Note: the PDK is modified. The flow below ran on IHP SG13G2 with a modified .lib file, in which the cells' delays, pin capacitances and power were randomly rescaled. The results are therefore not those of the original IHP SG13G2. The other PDK files (.lef, .gds, wire RC) are unchanged.

**src/rtl/sync_pkg.sv**
```systemverilog
// Shared types, default sizes and index helper for the tile synchroniser.
package sync_pkg;

  localparam int unsigned SYNC_DATA_W = 16;
  localparam int unsigned SYNC_DIM    = 3;

  typedef enum logic [1:0] {
    IDLE,
    WARM,
    RUN
  } sync_state_t;

  // Linear tile index for (row, col), optionally transposed.
  function automatic int unsigned tr_idx(input int unsigned row,
                                         input int unsigned col,
                                         input logic        trans,
                                         input int unsigned dim);
    return trans ? (col * dim + row) : (row * dim + col);
  endfunction

endpackage

```
**src/rtl/sync_tile_bank.sv**
```systemverilog
// One ping-pong bank: A/B element storage, write port, indexed combinational
// read and the per-tile B-transpose flag.
module sync_tile_bank
  import sync_pkg::*;
#(
  parameter int unsigned DATA_W = SYNC_DATA_W,
  parameter int unsigned DIM    = SYNC_DIM
) (
  input  logic                          clk,
  input  logic                          we_i,
  input  logic [$clog2(DIM*DIM)-1:0]    waddr_i,
  input  logic [DATA_W-1:0]             wa_i,
  input  logic [DATA_W-1:0]             wb_i,
  input  logic                          tflag_we_i,
  input  logic                          tflag_i,
  input  logic [$clog2(DIM)-1:0]        rrow_i,
  input  logic [$clog2(DIM)-1:0]        rcol_i,
  output logic [DATA_W-1:0]             rd_a_c,
  output logic [DATA_W-1:0]             rd_b_c
);

  localparam int unsigned N     = DIM * DIM;
  localparam int unsigned PTR_W = $clog2(N);

  logic [DATA_W-1:0] mem_a_q [N];
  logic [DATA_W-1:0] mem_b_q [N];
  logic              tflag_q;
  logic [PTR_W-1:0]  a_idx;
  logic [PTR_W-1:0]  b_idx;

  // Storage is intentionally not reset; full flags in the top qualify it.
  always_ff @(posedge clk) begin
    if (we_i) begin
      mem_a_q[waddr_i] <= wa_i;
      mem_b_q[waddr_i] <= wb_i;
    end
    if (tflag_we_i) begin
      tflag_q <= tflag_i;
    end
  end

  assign a_idx  = PTR_W'(tr_idx(32'(rrow_i), 32'(rcol_i), 1'b0, DIM));
  assign b_idx  = PTR_W'(tr_idx(32'(rrow_i), 32'(rcol_i), tflag_q, DIM));
  assign rd_a_c = mem_a_q[a_idx];
  assign rd_b_c = mem_b_q[b_idx];

endmodule

```
**src/rtl/sync_tile_buf.sv**
```systemverilog
// Double-buffered DIM x DIM tile synchroniser: fills one bank while the other
// drains, replaying B straight or transposed per tile.
module sync_tile_buf
  import sync_pkg::*;
#(
  parameter int unsigned DATA_W = SYNC_DATA_W,
  parameter int unsigned DIM    = SYNC_DIM
) (
  input  logic              clk,
  input  logic              rst,
  input  logic              en,
  input  logic              wr,
  input  logic [DATA_W-1:0] din_a,
  input  logic [DATA_W-1:0] din_b,
  input  logic              trans_b,
  output logic              wr_rdy,
  input  logic              rd,
  output logic              rd_rdy,
  output logic [DATA_W-1:0] dout_a,
  output logic [DATA_W-1:0] dout_b,
  output logic              dout_vld,
  output logic              tile_last,
  output logic              rdy_sy
);

  localparam int unsigned N     = DIM * DIM;
  localparam int unsigned PTR_W = $clog2(N);
  localparam int unsigned RC_W  = $clog2(DIM);

  sync_state_t       state_q, state_d;
  logic [1:0]        full_q, full_d;
  logic              wbank_q, wbank_d;
  logic              rbank_q, rbank_d;
  logic [PTR_W-1:0]  wptr_q, wptr_d;
  logic [RC_W-1:0]   rrow_q, rrow_d;
  logic [RC_W-1:0]   rcol_q, rcol_d;
  logic              wr_rdy_q, wr_rdy_d;
  logic              rd_rdy_q, rd_rdy_d;
  logic              rdy_sy_q, rdy_sy_d;
  logic              dout_vld_q, dout_vld_d;
  logic              tile_last_q, tile_last_d;
  logic [DATA_W-1:0] dout_a_q, dout_a_d;
  logic [DATA_W-1:0] dout_b_q, dout_b_d;

  logic              wr_acc, rd_acc, rd_last;
  logic [1:0]        bank_we, bank_tflag_we;
  logic [DATA_W-1:0] bank_a [2];
  logic [DATA_W-1:0] bank_b [2];

  assign wr_acc  = wr && wr_rdy_q;
  assign rd_acc  = rd && rd_rdy_q;
  assign rd_last = (rrow_q == RC_W'(DIM - 1)) && (rcol_q == RC_W'(DIM - 1));

  for (genvar g = 0; g < 2; g++) begin : g_bank
    sync_tile_bank #(.DATA_W(DATA_W), .DIM(DIM)) u_bank (
      .clk       (clk),
      .we_i      (bank_we[g]),
      .waddr_i   (wptr_q),
      .wa_i      (din_a),
      .wb_i      (din_b),
      .tflag_we_i(bank_tflag_we[g]),
      .tflag_i   (trans_b),
      .rrow_i    (rrow_q),
      .rcol_i    (rcol_q),
      .rd_a_c    (bank_a[g]),
      .rd_b_c    (bank_b[g])
    );
  end

  // Control FSM next state; a partial tile keeps the block in RUN.
  always_comb begin
    state_d = state_q;
    case (state_q)
      IDLE:    if (en) state_d = WARM;
      WARM:    state_d = RUN;
      RUN:     if (!en && (full_q == 2'b00) && (wptr_q == '0)) state_d = IDLE;
      default: state_d = IDLE;
    endcase
  end

  // Fill/drain pointers, bank flags and registered outputs.
  always_comb begin
    full_d        = full_q;
    wbank_d       = wbank_q;
    rbank_d       = rbank_q;
    wptr_d        = wptr_q;
    rrow_d        = rrow_q;
    rcol_d        = rcol_q;
    bank_we       = '0;
    bank_tflag_we = '0;
    dout_a_d      = dout_a_q;
    dout_b_d      = dout_b_q;
    dout_vld_d    = rd_acc;
    tile_last_d   = rd_acc && rd_last;

    bank_we[wbank_q]       = wr_acc;
    bank_tflag_we[wbank_q] = wr_acc && (wptr_q == '0);

    if (wr_acc) begin
      if (wptr_q == PTR_W'(N - 1)) begin
        full_d[wbank_q] = 1'b1;
        wbank_d         = ~wbank_q;
        wptr_d          = '0;
      end else begin
        wptr_d = wptr_q + PTR_W'(1);
      end
    end

    if (rd_acc) begin
      dout_a_d = bank_a[rbank_q];
      dout_b_d = bank_b[rbank_q];
      if (rd_last) begin
        full_d[rbank_q] = 1'b0;
        rbank_d         = ~rbank_q;
        rrow_d          = '0;
        rcol_d          = '0;
      end else if (rcol_q == RC_W'(DIM - 1)) begin
        rcol_d = '0;
        rrow_d = rrow_q + RC_W'(1);
      end else begin
        rcol_d = rcol_q + RC_W'(1);
      end
    end

    // Ready flags reflect the post-edge state so they are visible one cycle on.
    rdy_sy_d = (state_d == RUN);
    wr_rdy_d = rdy_sy_d && en && !full_d[wbank_d];
    rd_rdy_d = rdy_sy_d && full_d[rbank_d];
  end

  always_ff @(posedge clk) begin
    if (rst) begin
      state_q     <= IDLE;
      full_q      <= '0;
      wbank_q     <= 1'b0;
      rbank_q     <= 1'b0;
      wptr_q      <= '0;
      rrow_q      <= '0;
      rcol_q      <= '0;
      wr_rdy_q    <= 1'b0;
      rd_rdy_q    <= 1'b0;
      rdy_sy_q    <= 1'b0;
      dout_vld_q  <= 1'b0;
      tile_last_q <= 1'b0;
      dout_a_q    <= '0;
      dout_b_q    <= '0;
    end else begin
      state_q     <= state_d;
      full_q      <= full_d;
      wbank_q     <= wbank_d;
      rbank_q     <= rbank_d;
      wptr_q      <= wptr_d;
      rrow_q      <= rrow_d;
      rcol_q      <= rcol_d;
      wr_rdy_q    <= wr_rdy_d;
      rd_rdy_q    <= rd_rdy_d;
      rdy_sy_q    <= rdy_sy_d;
      dout_vld_q  <= dout_vld_d;
      tile_last_q <= tile_last_d;
      dout_a_q    <= dout_a_d;
      dout_b_q    <= dout_b_d;
    end
  end

  assign wr_rdy    = wr_rdy_q;
  assign rd_rdy    = rd_rdy_q;
  assign rdy_sy    = rdy_sy_q;
  assign dout_vld  = dout_vld_q;
  assign tile_last = tile_last_q;
  assign dout_a    = dout_a_q;
  assign dout_b    = dout_b_q;

endmodule

```
**config.mk**
```make
export PLATFORM = ihp-sg13g2
export DESIGN_NAME = sync_tile_buf
export DESIGN_NICKNAME = d
export VERILOG_FILES = /design/src/rtl/sync_pkg.sv /design/src/rtl/sync_tile_bank.sv /design/src/rtl/sync_tile_buf.sv
export SDC_FILE = /design/constraint.sdc
export NUM_CORES = 1
export LEC_CHECK = 0
export ABC_CLOCK_PERIOD_IN_PS = 3400
export BUFFER_PORTS_ARGS = -buffer_cell sg13g2_buf_2
export CAP_MARGIN = 20
export CORE_ASPECT_RATIO = 1.25
export CORE_MARGIN = 25
export CORE_UTILIZATION = 55
export CTS_BUF_LIST = sg13g2_buf_8
export DETAILED_ROUTE_END_ITERATION = 8
export LIB_FILES = /design/modified/sg13g2_stdcell_typ_1p20V_25C.lib
export PLACE_DENSITY = 0.85
export SLEW_MARGIN = 5
export SYNTH_ARGS = -nofsm -noshare
export SYNTH_HDL_FRONTEND = slang
export SYNTH_SLANG_ARGS = --single-unit
```
**constraint.sdc**
```tcl
create_clock -name clk -period 3.4 [get_ports clk]
set_input_delay 0.34 -clock clk [delete_from_list [all_inputs] [get_ports clk]]
set_output_delay 0.34 -clock clk [all_outputs]
set_load 0.005 [all_outputs]
```
**ihp-sg13g2_excerpts/config.mk**
```make
# From ihp-sg13g2/config.mk (excerpt)
# The design's config.mk overrides what is set with ?=.
export DONT_USE_CELLS += \
sg13g2_lgcp_1 \
sg13g2_sighold \
sg13g2_slgcp_1 \
sg13g2_dfrbp_2
export MIN_ROUTING_LAYER    ?= Metal2
export MAX_ROUTING_LAYER    ?= Metal5
```
**ihp-sg13g2_excerpts/tech.lef**
```lef
# From ihp-sg13g2/lef/sg13g2_tech.lef (excerpt)
LAYER Metal2
  TYPE ROUTING ;
  DIRECTION VERTICAL ;
  PITCH 0.48 ;
  WIDTH 0.20 ;
END Metal2
LAYER Metal3
  TYPE ROUTING ;
  DIRECTION HORIZONTAL ;
  PITCH 0.42 ;
  WIDTH 0.20 ;
END Metal3
LAYER Metal4
  TYPE ROUTING ;
  DIRECTION VERTICAL ;
  PITCH 0.48 ;
  WIDTH 0.20 ;
END Metal4
LAYER Metal5
  TYPE ROUTING ;
  DIRECTION HORIZONTAL ;
  PITCH 0.42 ;
  WIDTH 0.20 ;
END Metal5
# From ihp-sg13g2/lef/sg13g2_stdcell.lef (excerpt)
SITE CoreSite
  CLASS CORE ;
  SIZE 0.48 BY 3.78 ;
END CoreSite
```
**ihp-sg13g2_excerpts/setRC.tcl**
```tcl
# From ihp-sg13g2/setRC.tcl (excerpt)
# kohm/um and pF/um, for estimates until the routed wires are extracted.
set_layer_rc -layer Metal2 -resistance 2.53519E-03 -capacitance 1.69121E-04
set_layer_rc -layer Metal3 -resistance 1.54329E-03 -capacitance 1.82832E-04
set_layer_rc -layer Metal4 -resistance 6.31424E-04 -capacitance 1.66454E-04
set_layer_rc -layer Metal5 -resistance 6.84051E-04 -capacitance 8.57431E-05
set_wire_rc -signal -resistance 2.07259E-03 -capacitance 1.73072E-04
set_wire_rc -clock -resistance 2.48603E-03 -capacitance 1.44812E-04
```
**ihp-sg13g2_excerpts/modified/cells.lib**
```liberty
/* modified .lib: these are not the original PDK's values */
/* An excerpt, not the whole library; the values are the modified ones that the flow read. Cells:
   for some kinds of gate, the type with the most instances after synthesis (run 1). It also covers
   part of the worst setup path after layout (run 1). Some of that path's arcs have their delay
   table, with only the index points near the path's slews and loads. Of an arc's conditions, only
   those that set its delay on the path are kept. Further tables are examples, with their first few
   index points only. Other cells, attributes and tables are omitted. */
/* /design/modified/sg13g2_stdcell_typ_1p20V_25C.lib (modified) */
library (sg13g2_stdcell_typ_1p20V_25C) {
  delay_model : table_lookup;
  capacitive_load_unit (1,pf);
  leakage_power_unit : "1pW";
  time_unit : "1ns";
  voltage_unit : "1V";
  nom_voltage : 1.2;
  power_lut_template (POWER_7x7ds1) {
    variable_1 : input_transition_time;
    variable_2 : total_output_net_capacitance;
  }
  lu_table_template (TIMING_DELAY_7x7ds1) {
    variable_1 : input_net_transition;
    variable_2 : total_output_net_capacitance;
  }
  power_lut_template (passive_POWER_7x1ds1) {
    variable_1 : input_transition_time;
  }
  cell (sg13g2_a21oi_1) {
    area : 9.072;
    cell_leakage_power : 179.729;
    pin (Y) {
      direction : "output";
      function : "!((A1*A2)+B1)";
      max_capacitance : 0.3;
    }
    pin (A1) {
      direction : "input";
      capacitance : 0.00277281;
    }
    pin (A2) {
      direction : "input";
      capacitance : 0.00280553;
    }
    pin (B1) {
      direction : "input";
      capacitance : 0.00264803;
    }
  }
  cell (sg13g2_a221oi_1) {
    area : 14.5152;
    pin (Y) {
      direction : "output";
      function : "!((A1*A2)+(B1*B2)+C1)";
      max_capacitance : 0.3;
      timing () {
        related_pin : "B1";
        timing_sense : negative_unate;
        timing_type : combinational;
        when : "(A1 * !A2 * B2 * !C1)";
        cell_fall (TIMING_DELAY_7x7ds1) {
          index_1 ("0.174, 0.3294");
          index_2 ("0.001, 0.0234");
          values ( \
            "0.123584, 0.279679", \
            "0.159094, 0.355252" \
          );
        }
      }
    }
    pin (A1) {
      direction : "input";
      capacitance : 0.00272923;
    }
    pin (A2) {
      direction : "input";
      capacitance : 0.00276227;
    }
    pin (B1) {
      direction : "input";
      capacitance : 0.00269057;
    }
    pin (B2) {
      direction : "input";
      capacitance : 0.00277894;
    }
    pin (C1) {
      direction : "input";
      capacitance : 0.00262743;
    }
  }
  cell (sg13g2_and2_1) {
    area : 9.072;
    cell_leakage_power : 126.601;
    pin (X) {
      direction : "output";
      function : "(A*B)";
      max_capacitance : 0.3;
      timing () {
        related_pin : "A";
        timing_sense : positive_unate;
        timing_type : combinational;
        cell_rise (TIMING_DELAY_7x7ds1) {
          index_1 ("0.0186, 0.0966, 0.174");
          index_2 ("0.001, 0.0234, 0.039");
          values ( \
            "0.078231, 0.159397, 0.210966", \
            "0.116215, 0.198529, 0.250009", \
            "0.141141, 0.22443, 0.276177" \
          );
        }
      }
    }
    pin (A) {
      direction : "input";
      capacitance : 0.00340703;
    }
    pin (B) {
      direction : "input";
      capacitance : 0.0033984;
    }
  }
  cell (sg13g2_buf_2) {
    area : 9.072;
    cell_leakage_power : 212.408;
    pin (X) {
      direction : "output";
      function : "A";
      max_capacitance : 0.6;
      timing () {
        related_pin : "A";
        timing_sense : positive_unate;
        timing_type : combinational;
        cell_rise (TIMING_DELAY_7x7ds1) {
          index_1 ("0.0186, 0.0966, 0.174");
          index_2 ("0.001, 0.0468, 0.078");
          values ( \
            "0.0801777, 0.180469, 0.243053", \
            "0.133717, 0.235554, 0.298069", \
            "0.168358, 0.272313, 0.334925" \
          );
        }
      }
    }
    pin (A) {
      direction : "input";
      capacitance : 0.00345742;
    }
  }
  cell (sg13g2_dfrbpq_1) {
    area : 48.9888;
    cell_leakage_power : 668.776;
    pin (Q) {
      direction : "output";
      function : "IQ";
      max_capacitance : 0.3;
      timing () {
        related_pin : "CLK";
        timing_sense : non_unate;
        timing_type : rising_edge;
        cell_rise (TIMING_DELAY_7x7ds1) {
          index_1 ("0.0186, 0.0966");
          index_2 ("0.0234, 0.039");
          values ( \
            "0.210478, 0.251628", \
            "0.246717, 0.287977" \
          );
        }
      }
    }
    pin (CLK) {
      direction : "input";
      capacitance : 0.0026035;
      internal_power () {
        rise_power (passive_POWER_7x1ds1) {
          index_1 ("0.0186, 0.0966");
          values ( \
            "0.010384, 0.0100209" \
          );
        }
      }
    }
    pin (D) {
      direction : "input";
      capacitance : 0.00133444;
    }
    pin (RESET_B) {
      direction : "input";
      capacitance : 0.00478146;
    }
    ff (IQ,IQN) {
      clear : "RESET_B'";
      clocked_on : "CLK";
      next_state : "D";
    }
  }
  cell (sg13g2_inv_1) {
    area : 5.4432;
    cell_leakage_power : 48.5125;
    pin (Y) {
      direction : "output";
      function : "!(A)";
      max_capacitance : 0.3;
      timing () {
        related_pin : "A";
        timing_sense : negative_unate;
        timing_type : combinational;
        cell_rise (TIMING_DELAY_7x7ds1) {
          index_1 ("0.0186, 0.0966, 0.174");
          index_2 ("0.001, 0.0234, 0.039");
          values ( \
            "0.0176856, 0.0730113, 0.110198", \
            "0.0342567, 0.109546, 0.148214", \
            "0.042535, 0.138486, 0.181664" \
          );
        }
      }
    }
    pin (A) {
      direction : "input";
      capacitance : 0.00301082;
    }
  }
  cell (sg13g2_mux2_1) {
    area : 18.144;
    cell_leakage_power : 246.339;
    pin (X) {
      direction : "output";
      function : "(!S*A0)+(S*A1)";
      max_capacitance : 0.3;
      timing () {
        related_pin : "S";
        timing_sense : positive_unate;
        timing_type : combinational;
        when : "(!A0 * A1)";
        cell_rise (TIMING_DELAY_7x7ds1) {
          index_1 ("0.0966, 0.174, 0.3294");
          index_2 ("0.001, 0.0234, 0.039");
          values ( \
            "0.108877, 0.175953, 0.217996", \
            "0.131246, 0.199383, 0.241514", \
            "0.164461, 0.234925, 0.277164" \
          );
        }
      }
      internal_power () {
        related_pin : "S";
        rise_power (POWER_7x7ds1) {
          index_1 ("0.0186, 0.0966");
          index_2 ("0.001, 0.0234");
          values ( \
            "0.00735218, 0.00766047", \
            "0.0072782, 0.00757085" \
          );
        }
      }
    }
    pin (A0) {
      direction : "input";
      capacitance : 0.00264152;
    }
    pin (A1) {
      direction : "input";
      capacitance : 0.00274038;
    }
    pin (S) {
      direction : "input";
      capacitance : 0.00479779;
    }
  }
  cell (sg13g2_nand2_1) {
    area : 7.2576;
    cell_leakage_power : 78.8082;
    pin (Y) {
      direction : "output";
      function : "!(A*B)";
      max_capacitance : 0.3;
    }
    pin (A) {
      direction : "input";
      capacitance : 0.00389601;
    }
    pin (B) {
      direction : "input";
      capacitance : 0.00402046;
    }
  }
  cell (sg13g2_nand2b_1) {
    area : 9.072;
    pin (Y) {
      direction : "output";
      function : "!(!A_N*B)";
      max_capacitance : 0.3;
      timing () {
        related_pin : "A_N";
        timing_sense : positive_unate;
        timing_type : combinational;
        cell_fall (TIMING_DELAY_7x7ds1) {
          index_1 ("0.0186, 0.0966, 0.174");
          index_2 ("0.001, 0.0234");
          values ( \
            "0.0952285, 0.241203", \
            "0.144184, 0.29106", \
            "0.174557, 0.321884" \
          );
        }
      }
    }
    pin (A_N) {
      direction : "input";
      capacitance : 0.00302694;
    }
    pin (B) {
      direction : "input";
      capacitance : 0.00408425;
    }
  }
  cell (sg13g2_nor2_1) {
    area : 7.2576;
    cell_leakage_power : 116.922;
    pin (Y) {
      direction : "output";
      function : "!(A+B)";
      max_capacitance : 0.3;
      timing () {
        related_pin : "A";
        timing_sense : negative_unate;
        timing_type : combinational;
        cell_rise (TIMING_DELAY_7x7ds1) {
          index_1 ("0.0186, 0.0966");
          index_2 ("0.001, 0.0234");
          values ( \
            "0.0566297, 0.233438", \
            "0.0885743, 0.275454" \
          );
        }
      }
    }
    pin (A) {
      direction : "input";
      capacitance : 0.00288865;
    }
    pin (B) {
      direction : "input";
      capacitance : 0.00277311;
    }
  }
  cell (sg13g2_o21ai_1) {
    area : 9.072;
    cell_leakage_power : 176.03;
    pin (Y) {
      direction : "output";
      function : "!((A1+A2)*B1)";
      max_capacitance : 0.3;
      timing () {
        related_pin : "A2";
        timing_sense : negative_unate;
        timing_type : combinational;
        cell_rise (TIMING_DELAY_7x7ds1) {
          index_1 ("0.174, 0.3294, 0.6408");
          index_2 ("0.001, 0.0234");
          values ( \
            "0.1563, 0.412985", \
            "0.199189, 0.506148", \
            "0.262489, 0.654893" \
          );
        }
      }
      internal_power () {
        related_pin : "B1";
        rise_power (POWER_7x7ds1) {
          index_1 ("0.0186, 0.0966");
          index_2 ("0.001, 0.0234, 0.039");
          values ( \
            "0.00208863, 0.002722, 0.0027126", \
            "0.00189948, 0.00243091, 0.00247898" \
          );
        }
      }
    }
    pin (A1) {
      direction : "input";
      capacitance : 0.00320297;
    }
    pin (A2) {
      direction : "input";
      capacitance : 0.00317357;
    }
    pin (B1) {
      direction : "input";
      capacitance : 0.00304915;
    }
  }
  cell (sg13g2_or2_1) {
    area : 9.072;
    cell_leakage_power : 113.746;
    pin (X) {
      direction : "output";
      function : "(A+B)";
      max_capacitance : 0.3;
      timing () {
        related_pin : "A";
        timing_sense : positive_unate;
        timing_type : combinational;
        cell_rise (TIMING_DELAY_7x7ds1) {
          index_1 ("0.0186, 0.0966");
          index_2 ("0.001, 0.0234");
          values ( \
            "0.0653854, 0.141916", \
            "0.108495, 0.185632" \
          );
        }
      }
    }
    pin (A) {
      direction : "input";
      capacitance : 0.00286375;
    }
    pin (B) {
      direction : "input";
      capacitance : 0.00266466;
    }
  }
  cell (sg13g2_tiehi) {
    area : 7.2576;
    cell_leakage_power : 65.6147;
    pin (L_HI) {
      direction : "output";
      function : "1";
    }
  }
  cell (sg13g2_xnor2_1) {
    area : 14.5152;
    cell_leakage_power : 200.61;
    pin (Y) {
      direction : "output";
      function : "!(A^B)";
      max_capacitance : 0.3;
      timing () {
        related_pin : "A";
        timing_sense : non_unate;
        timing_type : combinational;
        cell_rise (TIMING_DELAY_7x7ds1) {
          index_1 ("0.0186, 0.0966");
          index_2 ("0.001, 0.0234, 0.039");
          values ( \
            "0.0598357, 0.205057, 0.303982", \
            "0.0901316, 0.240441, 0.339767" \
          );
        }
      }
    }
    pin (A) {
      direction : "input";
      capacitance : 0.00590288;
    }
    pin (B) {
      direction : "input";
      capacitance : 0.00534273;
    }
  }
}
```
The following results are with the modified .lib, not the original.
**Word level (Yosys, flattened, before mapping)**

Memory sizes are Yosys's and may differ from the RTL's.
Cells that the tools add are included.

- Register bits after elaboration: 53
- Memory bits (writable): 576
- Bits of input ports: 38
- Output and inout bits: 37
- Word-level logic and storage cells: 103
- Memories: 4

Memories:

| memory | words | bits a word | read ports | clocked after memory_dff | write ports | RTL line | source |
|---|---|---|---|---|---|---|---|
| g_bank[0].u_bank.mem_a_q | 9 | 16 | 1 | 0 | 1 | sync_tile_bank.sv:25 | `logic [DATA_W-1:0] mem_a_q [N];` |
| g_bank[0].u_bank.mem_b_q | 9 | 16 | 1 | 0 | 1 | sync_tile_bank.sv:26 | `logic [DATA_W-1:0] mem_b_q [N];` |
| g_bank[1].u_bank.mem_a_q | 9 | 16 | 1 | 0 | 1 | sync_tile_bank.sv:25 |  |
| g_bank[1].u_bank.mem_b_q | 9 | 16 | 1 | 0 | 1 | sync_tile_bank.sv:26 |  |

- $add $sub $neg: 5
- $mul: 2
- $lt $le $gt $ge: 7
- Eq/ne operators: 6
- Mux-type cells: 36
- Bitwise gates (word level): 8
- Reductions and logical operators: 19

Operators with widths:

| cell | number |
|---|---|
| 2-to-1 mux 16 bit | 6 |
| 2-to-1 mux 2 bit | 10 |
| 2-to-1 mux 1 bit | 14 |
| logical AND 1 bit | 12 |
| 2-to-1 mux 4 bit | 3 |
| adder 4 x 2 -> 4 bit | 2 |
| == test 2 bit, second input constant | 4 |
| < comparator 1 x 2 -> 1 bit, second input constant | 4 |
| multiplier 2 x 2 -> 4 bit, second input constant | 2 |
| AND 2 bit | 3 |
| case mux 2 bit (3 select lines) | 1 |
| adder 2 x 1 -> 2 bit, second input constant | 2 |
| adder 4 x 1 -> 4 bit, second input constant | 1 |
| == test 4 bit, second input constant | 1 |
| logical NOT 2 bit | 2 |
| logical NOT 4 bit | 1 |
| demux 1 bit (select 1 bit) | 2 |
| == test 2 x 1 -> 1 bit, second input constant | 1 |
| >= comparator 1 bit, second input constant | 2 |
| >= comparator 2 bit, second input constant | 1 |
| logical NOT 1 bit | 2 |
| inverter 1 bit | 2 |
| inverter 1 -> 2 bit | 1 |
| inverter 2 bit | 1 |
| 3 further kinds | 3 |

**Depth between registers and ports, before layout**

Gate-level depths: netlist (run 1).

- Depth after elaboration: 14
- Gate-level depth with buffers: 12
- Mapped depth without buffers: 7

**By module**

From an unflattened synthesis (run 1), not the netlist that was laid out.

- Cells, all modules: 2560
- Area total of the unflattened synthesis: 55883.9 sq um

By module, submodules not included:

| module | times used | cells each | area each (sq um) | sequential area each (sq um) |
|---|---|---|---|---|
| sync_tile_bank (g_bank[0].u_bank) | 1 | 1178 | 25792.1 | 14157.8 |
| sync_tile_bank (g_bank[1].u_bank) | 1 | 1078 | 25446.8 | 14157.8 |
| sync_tile_buf | 1 | 304 | 4644.9 | 2449.4 |

**Least setup slack after synthesis (run 1)**

OpenSTA, ideal clock, no wires.

- Path kind: flip-flop to flip-flop
- From: register rrow_q[1]
- To: register dout_b_q[6], in the netlist dout_b[6]
- Library setup time: 137 ps
- Arrival time: 1889 ps
- Data required time: 3263 ps
- Slack: 1374 ps
- Cell stages (with the launch flop): 12
- Path buffers: 5
- Clock period less this slack: 2026 ps
- Cells stage by stage: dfrbpq_1 -> buf_16 -> nor2b_2 -> buf_8 -> nand2b_2 -> xnor2_1 -> buf_8 -> buf_16 -> buf_8 -> mux4_1 -> nand3_1 -> nand4_1

- Longest elaborated chain between the ends: 7
- Elaborated cells between the ends (all ways): 10
- Classes of those cells: 2 x add/sub; 1 x mul; 5 x mux; 2 x memory

Ends and longest elaborated chain:

| element | RTL line | source |
|---|---|---|
| start: declaration | sync_tile_buf.sv:35 | `logic [RC_W-1:0] rrow_q, rrow_d;` |
| start signal: assignment | sync_tile_buf.sv:153 | `rrow_q <= rrow_d;` |
| multiplier 2 x 2 -> 4 bit | sync_pkg.sv:18 | `return trans ? (col * dim + row) : (row * dim + col);` |
| adder 4 x 2 -> 4 bit | sync_pkg.sv:18 |  |
| 2-to-1 mux 4 bit | sync_pkg.sv:18 |  |
| memory read (9 x 16 bit) | n/a |  |
| 2-to-1 mux 16 bit (implied by the code) (*) (3 in series) | sync_tile_buf.sv:111 | `dout_b_d = bank_b[rbank_q];` |
| end signal: assignment | sync_tile_buf.sv:161 | `dout_b_q <= dout_b_d;` |
| end: declaration | sync_tile_buf.sv:43 | `logic [DATA_W-1:0] dout_b_q, dout_b_d;` |

Mark *: on every way between the ends. The rest lies on a longest branch, timed or not. The select of a mux whose other input is x is not followed.
A chain may end at the register's enable or synchronous reset.

**Worst setup path in the final report (run 1)**

- From: register rcol_q[1]
- To: register dout_a_q[13], in the netlist dout_a[13]

- Longest elaborated chain between the ends: 5
- Elaborated cells between the ends (all ways): 6
- Classes of those cells: 1 x add/sub; 3 x mux; 2 x memory

Ends and longest elaborated chain:

| element | RTL line | source |
|---|---|---|
| start: declaration | sync_tile_buf.sv:36 | `logic [RC_W-1:0] rcol_q, rcol_d;` |
| start signal: assignment | sync_tile_buf.sv:154 | `rcol_q <= rcol_d;` |
| adder 4 x 2 -> 4 bit (*) | sync_pkg.sv:18 |  |
| memory read (9 x 16 bit) | n/a |  |
| 2-to-1 mux 16 bit (implied by the code) (*) (3 in series) | sync_tile_buf.sv:110 | `dout_a_d = bank_a[rbank_q];` |
| end signal: assignment | sync_tile_buf.sv:160 | `dout_a_q <= dout_a_d;` |
| end: declaration | sync_tile_buf.sv:42 | `logic [DATA_W-1:0] dout_a_q, dout_a_d;` |

Marked as above.

**Use of the excerpt's cells after synthesis (run 1)**

Instances and area:

| cell type | number | total area (sq um) |
|---|---|---|
| mux2_1 | 689 | 12501.2 |
| dfrbpq_1 | 628 | 30765.0 |
| o21ai_1 | 201 | 1823.5 |
| nand2_1 | 177 | 1284.6 |
| buf_2 | 133 | 1206.6 |
| nor2_1 | 93 | 675.0 |
| a21oi_1 | 90 | 816.5 |
| a221oi_1 | 72 | 1045.1 |
| nand2b_1 | 57 | 517.1 |
| inv_1 | 31 | 168.7 |
| and2_1 | 18 | 163.3 |
| xnor2_1 | 9 | 130.6 |
| or2_1 | 8 | 72.6 |
| tiehi | 1 | 7.3 |
| other types (23) | 537 | 6533.1 |
| all cells | 2744 | 57710.1 |

**Slew, load and delay along the final worst setup path (run 1)**

Loads are pin plus wire capacitance. Wire resistance can move a delay away from a plain table lookup.

- Path kind: flip-flop to flip-flop
- Clock arrival at the launching flip-flop: 0.6377 ns

Arcs:

| cell type | arc | transitions | input wire delay (ns) | slew at the input (ns) | load capacitance (pF) | cell delay (ns) | arrival at the output (ns) |
|---|---|---|---|---|---|---|---|
| dfrbpq_1 | CLK -> Q | rise -> rise | 0.0000 | 0.0539 | 0.0352 | 0.2578 | 0.8955 |
| buf_2 | A -> X | rise -> rise | 0.0001 | 0.1408 | 0.0392 | 0.2389 | 1.1345 |
| buf_1 | A -> X | rise -> rise | 0.0009 | 0.1294 | 0.0444 | 0.3092 | 1.4446 |
| buf_1 | A -> X | rise -> rise | 0.0018 | 0.2661 | 0.0418 | 0.3440 | 1.7904 |
| buf_1 | A -> X | rise -> rise | 0.0005 | 0.2516 | 0.0387 | 0.3276 | 2.1185 |
| buf_1 | A -> X | rise -> rise | 0.0010 | 0.2342 | 0.0359 | 0.3117 | 2.4312 |
| mux2_1 | S -> X | rise -> rise | 0.0004 | 0.2182 | 0.0048 | 0.1523 | 2.5838 |
| a21oi_1 | A2 -> Y | rise -> fall | 0.0000 | 0.0376 | 0.0034 | 0.0777 | 2.6616 |
| a221oi_1 | A1 -> Y | fall -> rise | 0.0000 | 0.0951 | 0.0069 | 0.2382 | 2.8998 |
| a221oi_1 | B1 -> Y | rise -> fall | 0.0001 | 0.2021 | 0.0042 | 0.1532 | 3.0531 |
| nand2b_1 | A_N -> Y | fall -> fall | 0.0000 | 0.1449 | 0.0099 | 0.2216 | 3.2748 |
| o21ai_1 | A2 -> Y | fall -> rise | 0.0002 | 0.2751 | 0.0027 | 0.2062 | 3.4811 |

- Arrival time: 3.4812 ns
- Data required time: 3.8760 ns
- Slack: 0.3948 ns

The following results are with the modified .lib, not the original.
==> results of run 1 <==
-- worst reg2reg max path, delay by kind of cell (launching register included) --
kind,cells,stage delay [ns]
buffers and inverters,5,1.54
AO/OA/AOI/OAI,4,0.68
flip-flops,1,0.26
AND/OR/NAND/NOR,1,0.22
multiplexers,1,0.15
-- layout by cell type (no fill, tap or decap), drive strengths merged, types with 62 or more instances in the layout --
cell	n
nand3	92
buf	554
a221oi	72
o21ai	201
nor2	93
a21oi	91
tiehi	628
mux2	689
dfrbpq	628
nand2	186
a22oi	62
-- power by group through the flow --
stage          Combinational, mW  Sequential [mW]  Clock (mW)
2_1_floorplan              0.319             9.67           0
3_3_place_gp               0.412             9.69           0
3_5_place_dp               0.419             9.69           0
4_1_cts                    0.446             9.55        3.71
5_1_grt                    0.519             9.55        3.95
6_report                   0.467             9.55        3.71
-- cells by family (layout without fill, tap and decap cells) --
| group | Yosys count | count (layout) | synth area share, % |
|---|---|---|---|
| DFF | 628 | 628 | 53.3 |
| xor gates and xnor gates | 10 | 10 | 0.252 |
| and+or+nand+nor | 579 | 579 | 8.62 |
| muxes | 710 | 710 | 23.0 |
| other | 1 | 628 | 0.0126 |
| buffers and inverters | 340 | 621 | 6.08 |
| AOI/OAI and AO/OA | 476 | 476 | 8.68 |
-- state kept, by name, indices dropped and copies added, names as in the netlist, 2 cells and up --
| signal | count |
|---|---|
| dout_b | 16 |
| state_q | 2 |
| g_bank.u_bank.mem_b_q | 288 |
| dout_a | 16 |
| full_q | 2 |
| rcol_q | 2 |
| rrow_q | 2 |
| g_bank.u_bank.mem_a_q | 288 |
| wptr_q | 4 |
| g_bank.u_bank.tflag_q | 2 |
-- cell type report --
type | instances | area (sq um) | share of cell area [%]
clock buffer | 98 | 2310 | 3.53
timing repair buffer | 490 | 4240 | 6.47
multi-input combinational | 1775 | 23400 | 35.8
tie | 628 | 4560 | 6.96
sequential | 628 | 30800 | 47.0
inverter | 33 | 183 | 0.280
-- worst min-delay path by stage --
stage | start | end | slack [ns] | cells after the start
3_3_place_gp | state_q[0]$_SDFF_PP0_ | state_q[0]$_SDFF_PP0_ | 0.28 | 1
6_report | rst | dout_a[6]$_SDFFE_PP0P_ | 0.20 | 3
5_1_grt | rst | dout_a[6]$_SDFFE_PP0P_ | 0.11 | 3
2_1_floorplan | state_q[0]$_SDFF_PP0_ | state_q[0]$_SDFF_PP0_ | 0.26 | 1
4_1_cts | din_b[4] | g_bank[0].u_bank.mem_b_q[7][4]$_DFFE_PP_ | 0.01 | 2
3_5_place_dp | g_bank[0].u_bank.mem_b_q[2][11]$_DFFE_PP_ | g_bank[0].u_bank.mem_b_q[2][11]$_DFFE_PP_ | 0.29 | 1
-- timing repair --
action / in CTS / in global routing
resized for setup: 0 / 0
hold buffers: 33 / 1
endpoints found under the hold margin: 116 / 3
setup buffers: 0 / 0
-- through the flow --
step	power (mW)	instances	worst slack (ns)	utilization, %	area, sq um
floorplan	9.99	3371	1.37	-	62300
global placement	10.1	3520	0.436	60.3	62600
detailed placement	10.1	3520	0.417	60.3	62600
CTS	13.7	3651	0.353	63.1	65500
global route	14.0	3652	0.182	63.1	65500
finish	13.7	3652	0.395	63.1	65500
-- per-layer routing --
layer / global-route usage [%] / share of wire (%)
Metal2: 27.8 / 51
Metal5: 0.0145 / 0.11
Metal3: 16.9 / 42
Metal4: 0.745 / 6.7
==> impl_metrics.yaml, run 1 <==
outcome:
  status: "complete, but fails checks"
  violations: "max-fanout violations"
power_and_ir_drop:
  power.density_nw_per_um2: 210
  sw_frac_of_total_pct: 16.2
  power_switching_mw: 2.23
  ir_drop_v: 0.00532
  pwr-share-comb_pct: 3.4
  internal-power_mw: 11.5
  p_clk_share_pct: 27.0
  p_seq_share_pct: 69.6
  leakagePower_nw: 3180
clock_network:
  cts_buffer_depth: 3
  clockRootBuffer: "buf_8"
  numCtsBuffers: 96
  clk_pin_slew_ns: 0.05
  cts.htree.levels: 4
  clock_latency_ns: 0.64
  cts.sinks: 628
  cts_tree: "built"
worst_setup_path:
  timing.reg2reg.setup_slack_ns: 0.39
  arrival_ns: 3.48
  crit_path_cell_trace: "buf_2 -> buf_1 -> buf_1 -> buf_1 -> buf_1 -> mux2_1 -> a21oi_1 -> a221oi_1 -> a221oi_1 -> nand2b_1 -> o21ai_1"
  crit_required_ns: 3.88
  end_kind: "register"
  cp_slowest_stage_delay_ns: 0.34
  crit_path_max_fanout: 8
  r2r-end: "dout_a[13]$_SDFFE_PP0P_"
  cp_num_buf_inv: 5
  critical_path.top_delay_family: "buffers and inverters"
  worstReg2RegStart: "rcol_q[1]$_SDFFE_PP0P_"
  cpMostUsedCell: "buf_1"
  path_class: "register to register"
  crit_slowest_cell: "buf_1"
  r2r_cells: 11
  cp-start-kind: "register"
  cp.depth: 11
  crit_end: "dout_a[13]$_SDFFE_PP0P_"
  crit_start: "rcol_q[1]$_SDFFE_PP0P_"
floorplanning:
  core_sq_um: 104000
  die_area_sq_um: 140000
  die_w_um: 340
  std_cell_rows: 95
  start_util_pct: 55.6
  die_h_um: 412
  ios: 75
  taps: 0
timing:
  rsz0062_at_grt: "no"
  setup_viol: 0
  slew_headroom_pct: 51.7
  drv_fanout: 1
  setup_tns_ns: 0
  finalMaxSlewViolations: 0
  tightest_slew_ns: 1.21
  clock_skew_ns: 0.0211
  hold_violations: 0
  period_share_pct: 88.4
  period_minus_slack_ns: 3.01
  fmax_ghz: 0.333
  whs_ns: 0.201
routing:
  wl_metal4_mm: 8.19
  wl_metal3_mm: 51.2
  drtIter0Drc: 1593
  dr_total_vias: 23400
  first_pass_iters: 5
  ant_nets: 0
  drt-metal2-wl_mm: 62.1
  viasPerCell: 6.40
  drc_errors: 0
  totalWireLength_mm: 122
  avgRoutedWirePerCell_um: 33.3
logic_synthesis:
  ys_seq_area_share_pct: 53.3
  yosysMostFrequentCell: "mux2_1"
  ys.flop_type: "dfrbpq_1"
  ys_seq_elements: 628
  synth.largest_area_cell: "dfrbpq_1"
  synth_cell_types: 37
  synth_area_leaders: "dfrbpq_1 (53%), mux2_1 (22%), o21ai_1 (3.2%)"
  synthTopCellsByCount: "mux2_1 (689), dfrbpq_1 (628), o21ai_1 (201)"
  syn_inst: 2744
  synth_top_area_share_pct: 53.3
  syn_area_sq_um: 57700
  avgSynthCellArea_sq_um: 21.0
  yosysWarnings: 1
grt:
  gr-total-overflow: 0
  grt_pass1_vias: 23200
  grt_max_degree: 17
  grt_pass1_wl_mm: 180
  antenna_found_initial: 0
  grt_usage_pct: 11.1
layout:
  areaGrowthSynthToFinish_pct: 13.5
  drive_above_1_share_pct: 6.57
  diodes: 0
  nNetsFinal: 3690
  fillers: 4951
placement:
  port_buffers: 74
  place_congestion: 0.525
  dp_hpwl_mm: 93.8
worst_hold_path:
  hold_path_class: "input port to register"
job:
  timing.max_cap.violations: 0
No activity file was read; power rests on OpenSTA's default activity.
==> inputs of run 2 (changes only) <==
--- a/config.mk
+++ b/config.mk
@@ -5,6 +5,7 @@
 export SDC_FILE = /design/constraint.sdc
 export NUM_CORES = 1
 export LEC_CHECK = 0
+export ABC_AREA = 1
 export ABC_CLOCK_PERIOD_IN_PS = 3400
 export BUFFER_PORTS_ARGS = -buffer_cell sg13g2_buf_2
 export CAP_MARGIN = 20
The following results are with the modified .lib, not the original.
==> run 2 against run 1 <==
Compared with the run above: the run still ends with max-fanout violations unresolved; flip-flop and latch count unchanged; first-iteration DRC count up 2.0%; critical path type unchanged; clock power hardly changed; count of clock-buffer cells in the layout did not move; die area decreased by 1.2%; sequential share of layout area rose by 0.34 points; largest power group unchanged; combinational power increased by 39%; largest cell class unchanged; critical endpoint is now dout_a[6]$_SDFFE_PP0P_; via count is 14% higher.
==> impl_metrics.yaml, run 2 <==
worst_setup_path:
  cp-start-kind: "register"
  cpMostUsedCell: "buf_1"
  cp_slowest_stage_delay_ns: 0.32
  path_class: "register to register"
  arrival_ns: 3.60
  crit_slowest_cell: "buf_1"
  crit_path_cell_trace: "xnor2_1 -> xnor2_1 -> buf_1 -> xnor2_1 -> buf_1 -> buf_1 -> buf_1 -> a21oi_1 -> a21oi_1 -> o21ai_1 -> nand2_1 -> a21oi_1 -> a22oi_1 -> nor2_1"
  crit_path_max_fanout: 8
  end_kind: "register"
  crit_required_ns: 3.87
logic_synthesis:
  syn_area_sq_um: 56900
  yosysWarnings: 1
  synth_simple_gate_area_share_pct: 13.7
  synthXorXnorAreaFrac_pct: 0.332
  synthTopCellsByCount: "a21oi_1 (1,035), nor2_1 (736), dfrbpq_1 (628)"
  ys.flop_type: "dfrbpq_1"
  synth_area_leaders: "dfrbpq_1 (54%), a21oi_1 (16%), nor2_1 (9.4%)"
  synth_comb_area_leader: "compound AO/OA/AOI/OAI gates"
  syn_inst: 3719
  ys_seq_area_share_pct: 54.1
  synth.largest_area_cell: "dfrbpq_1"
  muxShareOfSynthArea_pct: 1.38
  synth_cell_types: 29
  yosysMostFrequentCell: "a21oi_1"
  ys_seq_elements: 628
  avgSynthCellArea_sq_um: 15.3
  synth_top_area_share_pct: 54.1
  synth_compound_area_share_pct: 19.8
clock_network:
  cts.htree.levels: 4
  cts_buffer_depth: 3
  clock_latency_ns: 0.60
  clockRootBuffer: "buf_8"
  cts_resized: 0
  clk_pin_slew_ns: 0.05
  cts.sinks: 628
  postCtsSetupRepairBufs: 0
  hold_buffers: 33
  cts_tree: "built"
  numCtsBuffers: 96
routing:
  drtIter0Drc: 1625
  wl_metal4_mm: 6.75
  first_pass_iters: 5
  viasPerCell: 5.71
  ant_nets: 0
  drt-metal2-wl_mm: 62.1
  dr_total_vias: 26700
  drc_errors: 0
  totalWireLength_mm: 116
  wl_metal3_mm: 47.0
  avgRoutedWirePerCell_um: 24.7
layout:
  fillers: 5092
  drive_above_1_share_pct: 5.54
  areaGrowthSynthToFinish_pct: 14.2
  final_common_cell: "a21oi_1"
  final_cell_mix: "a21oi_1 (1,035), nor2_1 (736), dfrbpq_1 (628), tiehi (628), inv_1 (502)"
  diodes: 0
  regArea_sq_um: 30800
  biggestRegsByFlops: "g_bank.u_bank.mem_a_q (288), g_bank.u_bank.mem_b_q (288)"
  multi_input_comb_area_sq_um: 20000
  nNetsFinal: 4717
grt:
  grt_pass1_vias: 25800
  grt_pass1_wl_mm: 180
  grt_usage_pct: 10.9
  gr-total-overflow: 0
  grt_max_degree: 17
  antenna_found_initial: 0
job:
  timing.max_cap.violations: 0
placement:
  port_buffers: 74
  place_congestion: 0.527
  dp_hpwl_mm: 90.9
  place_ws_ns: 0.356
worst_hold_path:
  hold_path_class: "input port to register"
timing:
  period_share_pct: 91.9
  whs_ns: 0.0582
  drv_fanout: 1
  period_minus_slack_ns: 3.13
  setup_viol: 0
  setup_tns_ns: 0
  setup_ws_ns: 0.274
  clock_skew_ns: 0.0109
  rsz0062_at_grt: "no"
  fmax_ghz: 0.320
  slew_headroom_pct: 61.6
  hold_violations: 0
  tightest_slew_ns: 0.963
  finalMaxSlewViolations: 0
floorplanning:
  start_util_pct: 55.8
  taps: 0
  core_sq_um: 102000
  die_h_um: 410
  die_w_um: 338
  die_area_sq_um: 138000
  std_cell_rows: 94
  ios: 75
power_and_ir_drop:
  leakagePower_nw: 3120
  ir_drop_v: 0.00462
  power.density_nw_per_um2: 212
  power_mw: 13.8
outcome:
  violations: "max-fanout violations"
  status: "complete, but fails checks"
run 2: per-stage QoR:
step | area (sq um) | utilization (%) | instances
floorplan | 61500 | - | 4346
global placement | 62100 | 60.9 | 4546
detailed placement | 62100 | 60.9 | 4546
CTS | 65000 | 63.7 | 4677
global route | 65000 | 63.7 | 4679
finish | 65000 | 63.7 | 4679
run 2: power breakdown:
| group | total, mW | internal, mW | switching (mW) |
|---|---|---|---|
| sequential | 9.46 | 9.41 | 0.0574 |
| clock | 3.69 | 1.81 | 1.88 |
| combinational | 0.647 | 0.226 | 0.421 |
run 2: cells by family (layout without fill, tap and decap cells):
kind of cell           count (synthesis)  in the layout
flip-flops                           628            628
multiplexers                          43             43
XOR/XNOR                              13             13
other                                  1            628
buffers and inverters                802           1135
AND/OR/NAND/NOR                     1018           1018
AO/OA/AOI/OAI                       1214           1214
run 2: metal layers:
layer	track usage [%]	vias up	part of all wire, %
Metal5	0	-	0
Metal4	0.530	0	5.8
Metal3	16.0	940	41
Metal2	28.4	12100	54
Metal1	-	13700	-
run 2: critical path, delay by kind of cell, from the launching register on:
family / cells / cell delay [ns]
and+or+nand+nor: 2 / 0.16
AOI/OAI and AO/OA: 5 / 0.62
buffers and inverters: 4 / 1.24
xor gates and xnor gates: 3 / 0.71
DFF: 1 / 0.27
run 2: final timing paths:
path / start / end / slack (ns) / depth (start not counted)
worst max register to register: rrow_q[0]$_SDFFE_PP0P_ / dout_a[6]$_SDFFE_PP0P_ / 0.27 / 14
worst max-delay path: rrow_q[0]$_SDFFE_PP0P_ / dout_a[6]$_SDFFE_PP0P_ / 0.27 / 14
worst min-delay path: din_a[7] / g_bank[0].u_bank.mem_a_q[7][7]$_DFFE_PP_ / 0.06 / 3
worst min register to register: g_bank[0].u_bank.mem_a_q[3][0]$_DFFE_PP_ / g_bank[0].u_bank.mem_a_q[3][0]$_DFFE_PP_ / 0.29 / 2
run 2: layout make-up:
type                            count  share of cell area, %
Clock buffer                       98                   3.56
Multi-Input combinational cell   2288                   30.8
Sequential cell                   628                   47.3
Timing Repair Buffer              531                   7.06
Tie cell                          628                   7.01
Inverter                          506                   4.26
==> inputs of run 3 (changes only) <==
--- a/config.mk
+++ b/config.mk
@@ -12,7 +12,7 @@
 export CORE_ASPECT_RATIO = 1.25
 export CORE_MARGIN = 25
 export CORE_UTILIZATION = 55
-export CTS_BUF_LIST = sg13g2_buf_8
+export CTS_BUF_LIST = sg13g2_buf_8 sg13g2_buf_16
 export DETAILED_ROUTE_END_ITERATION = 8
 export LIB_FILES = /design/modified/sg13g2_stdcell_typ_1p20V_25C.lib
 export PLACE_DENSITY = 0.85
The following results are with the modified .lib, not the original.
==> run 3 against run 2 <==
Compared with the run above: the run still ends with max-fanout violations unresolved; non-clock buffer count fell by 20; sequential share of layout area fell by 1.3 points; critical path depth did not move; sequential power barely moved; clock power rose by 60%; die area did not move; largest cell class unchanged; largest power group unchanged.
==> impl_metrics.yaml, run 3 (synthesized netlist as in run 2, its figures left out) <==
routing:
  drc_errors: 0
  ant_nets: 0
  totalWireLength_mm: 117
  viasPerCell: 5.76
  first_pass_iters: 5
  drtIter0Drc: 1650
  dr_total_vias: 26800
  avgRoutedWirePerCell_um: 25.2
layout:
  design_area_sq_um: 66800
  final_cell_mix: "a21oi_1 (1,035), nor2_1 (736), dfrbpq_1 (628), tiehi (628), inv_1 (502)"
  final_common_cell: "a21oi_1"
  diodes: 0
  areaGrowthSynthToFinish_pct: 17.4
  finish.utilization_pct: 65.5
  final_cells: 4659
  drive_above_1_share_pct: 5.56
  nNetsFinal: 4697
  biggestRegsByFlops: "g_bank.u_bank.mem_a_q (288), g_bank.u_bank.mem_b_q (288)"
timing:
  finalMaxSlewViolations: 0
  fmax_ghz: 0.321
  whs_ns: 0.0673
  setup_viol: 0
  period_share_pct: 91.6
  period_minus_slack_ns: 3.11
  drv_fanout: 1
  setup_ws_ns: 0.286
  rsz0062_at_grt: "no"
  slew_headroom_pct: 63.3
  hold_violations: 0
  setup_tns_ns: 0
  clock_skew_ns: 0.0131
  tightest_slew_ns: 0.919
placement:
  place_congestion: 0.527
  port_buffers: 74
  place_ws_ns: 0.356
  place_area_sq_um: 62100
  placedCellCount: 4546
  dp_hpwl_mm: 90.9
outcome:
  status: "complete, but fails checks"
  violations: "max-fanout violations"
grt:
  antenna_found_initial: 0
  grt_pass1_wl_mm: 181
  gr-total-overflow: 0
  grt_pass1_vias: 25800
  grt_usage_pct: 11.0
  grt_max_degree: 17
power_and_ir_drop:
  sw_frac_of_total_pct: 17.6
  p_clk_share_pct: 36.8
  pwr-share-comb_pct: 4.0
  internal-power_mw: 13.2
  leakagePower_nw: 3070
  power_switching_mw: 2.82
  ir_drop_v: 0.0209
  power_mw: 16.0
  power.density_nw_per_um2: 240
  p_seq_share_pct: 59.2
worst_setup_path:
  crit_path_max_fanout: 8
  end_kind: "register"
  cp_num_buf_inv: 4
  worstReg2RegStart: "rrow_q[0]$_SDFFE_PP0P_"
  crit_path_cell_trace: "xnor2_1 -> xnor2_1 -> buf_1 -> xnor2_1 -> buf_1 -> buf_1 -> buf_1 -> a21oi_1 -> a21oi_1 -> o21ai_1 -> nand2_1 -> a21oi_1 -> a22oi_1 -> nor2_1"
  cpMostUsedCell: "buf_1"
  path_class: "register to register"
  crit_required_ns: 3.83
  critical_path.top_delay_family: "buffers and inverters"
  cp-start-kind: "register"
  cp_slowest_stage_delay_ns: 0.32
  crit_slowest_cell: "buf_1"
  crit_start: "rrow_q[0]$_SDFFE_PP0P_"
  arrival_ns: 3.54
floorplanning:
  die_area_sq_um: 138000
  taps: 0
  core_sq_um: 102000
  start_util_pct: 55.8
  die_h_um: 410
  die_w_um: 338
  ios: 75
  std_cell_rows: 94
clock_network:
  numCtsBuffers: 96
  cts_tree: "built"
  clock_latency_ns: 0.56
  clk_pin_slew_ns: 0.04
  cts.sinks: 628
  clockRootBuffer: "buf_16"
  cts_resized: 0
  cts_buffer_depth: 3
  cts.htree.levels: 4
worst_hold_path:
  hp-start: "din_b[8]"
  hold_path_class: "input port to register"
job:
  timing.max_cap.violations: 0
==> run 3: cell count changes in the layout (fill, tap and decap cells not counted), sizes merged <==
cell and change:
dlygate4sd3 -20
==> run 3: worst paths after layout <==
kind | to | slack, ns | depth (start not counted)
max reg2reg | dout_a[6]$_SDFFE_PP0P_ | 0.29 | 14
min | g_bank[1].u_bank.mem_b_q[7][8]$_DFFE_PP_ | 0.07 | 2
max | dout_a[6]$_SDFFE_PP0P_ | 0.29 | 14
min reg2reg | g_bank[1].u_bank.mem_b_q[3][10]$_DFFE_PP_ | 0.29 | 2
==> run 3: cell type report <==
| cell class | instances | area (sq um) |
|---|---|---|
| clock buffers | 98 | 4420 |
| multi-input cells | 2288 | 20000 |
| flip-flops and latches | 628 | 30800 |
| repair buffers | 511 | 4260 |
| fillers | 4893 | 35200 |
| inverters | 506 | 2770 |
| tie cells | 628 | 4560 |
==> run 3: repair_timing <==
action,4_1_cts,5_1_grt
hold buffers,15,0
hold endpoints to repair,22,0
setup buffers,0,0
setup endpoints to repair,0,0
==> run 3: layer usage <==
| layer | vias up | wire, um | track usage (%) |
|---|---|---|---|
| Metal5 | - | 61 | 0 |
| Metal4 | 8 | 7700 | 0.478 |
| Metal3 | 1034 | 47200 | 15.9 |
| Metal2 | 12100 | 62300 | 29.1 |
| Metal1 | 13700 | - | - |
==> run 3: power by group through the flow <==
| stage | clock [mW] | sequential, mW | combinational (mW) |
|---|---|---|---|
| after global placement | 0 | 9.60 | 0.574 |
| after floorplan | 0 | 9.58 | 0.449 |
| after CTS | 5.93 | 9.49 | 0.619 |
| after detailed placement | 0 | 9.60 | 0.598 |
| final | 5.91 | 9.49 | 0.640 |
| after global routing | 6.18 | 9.50 | 0.731 |
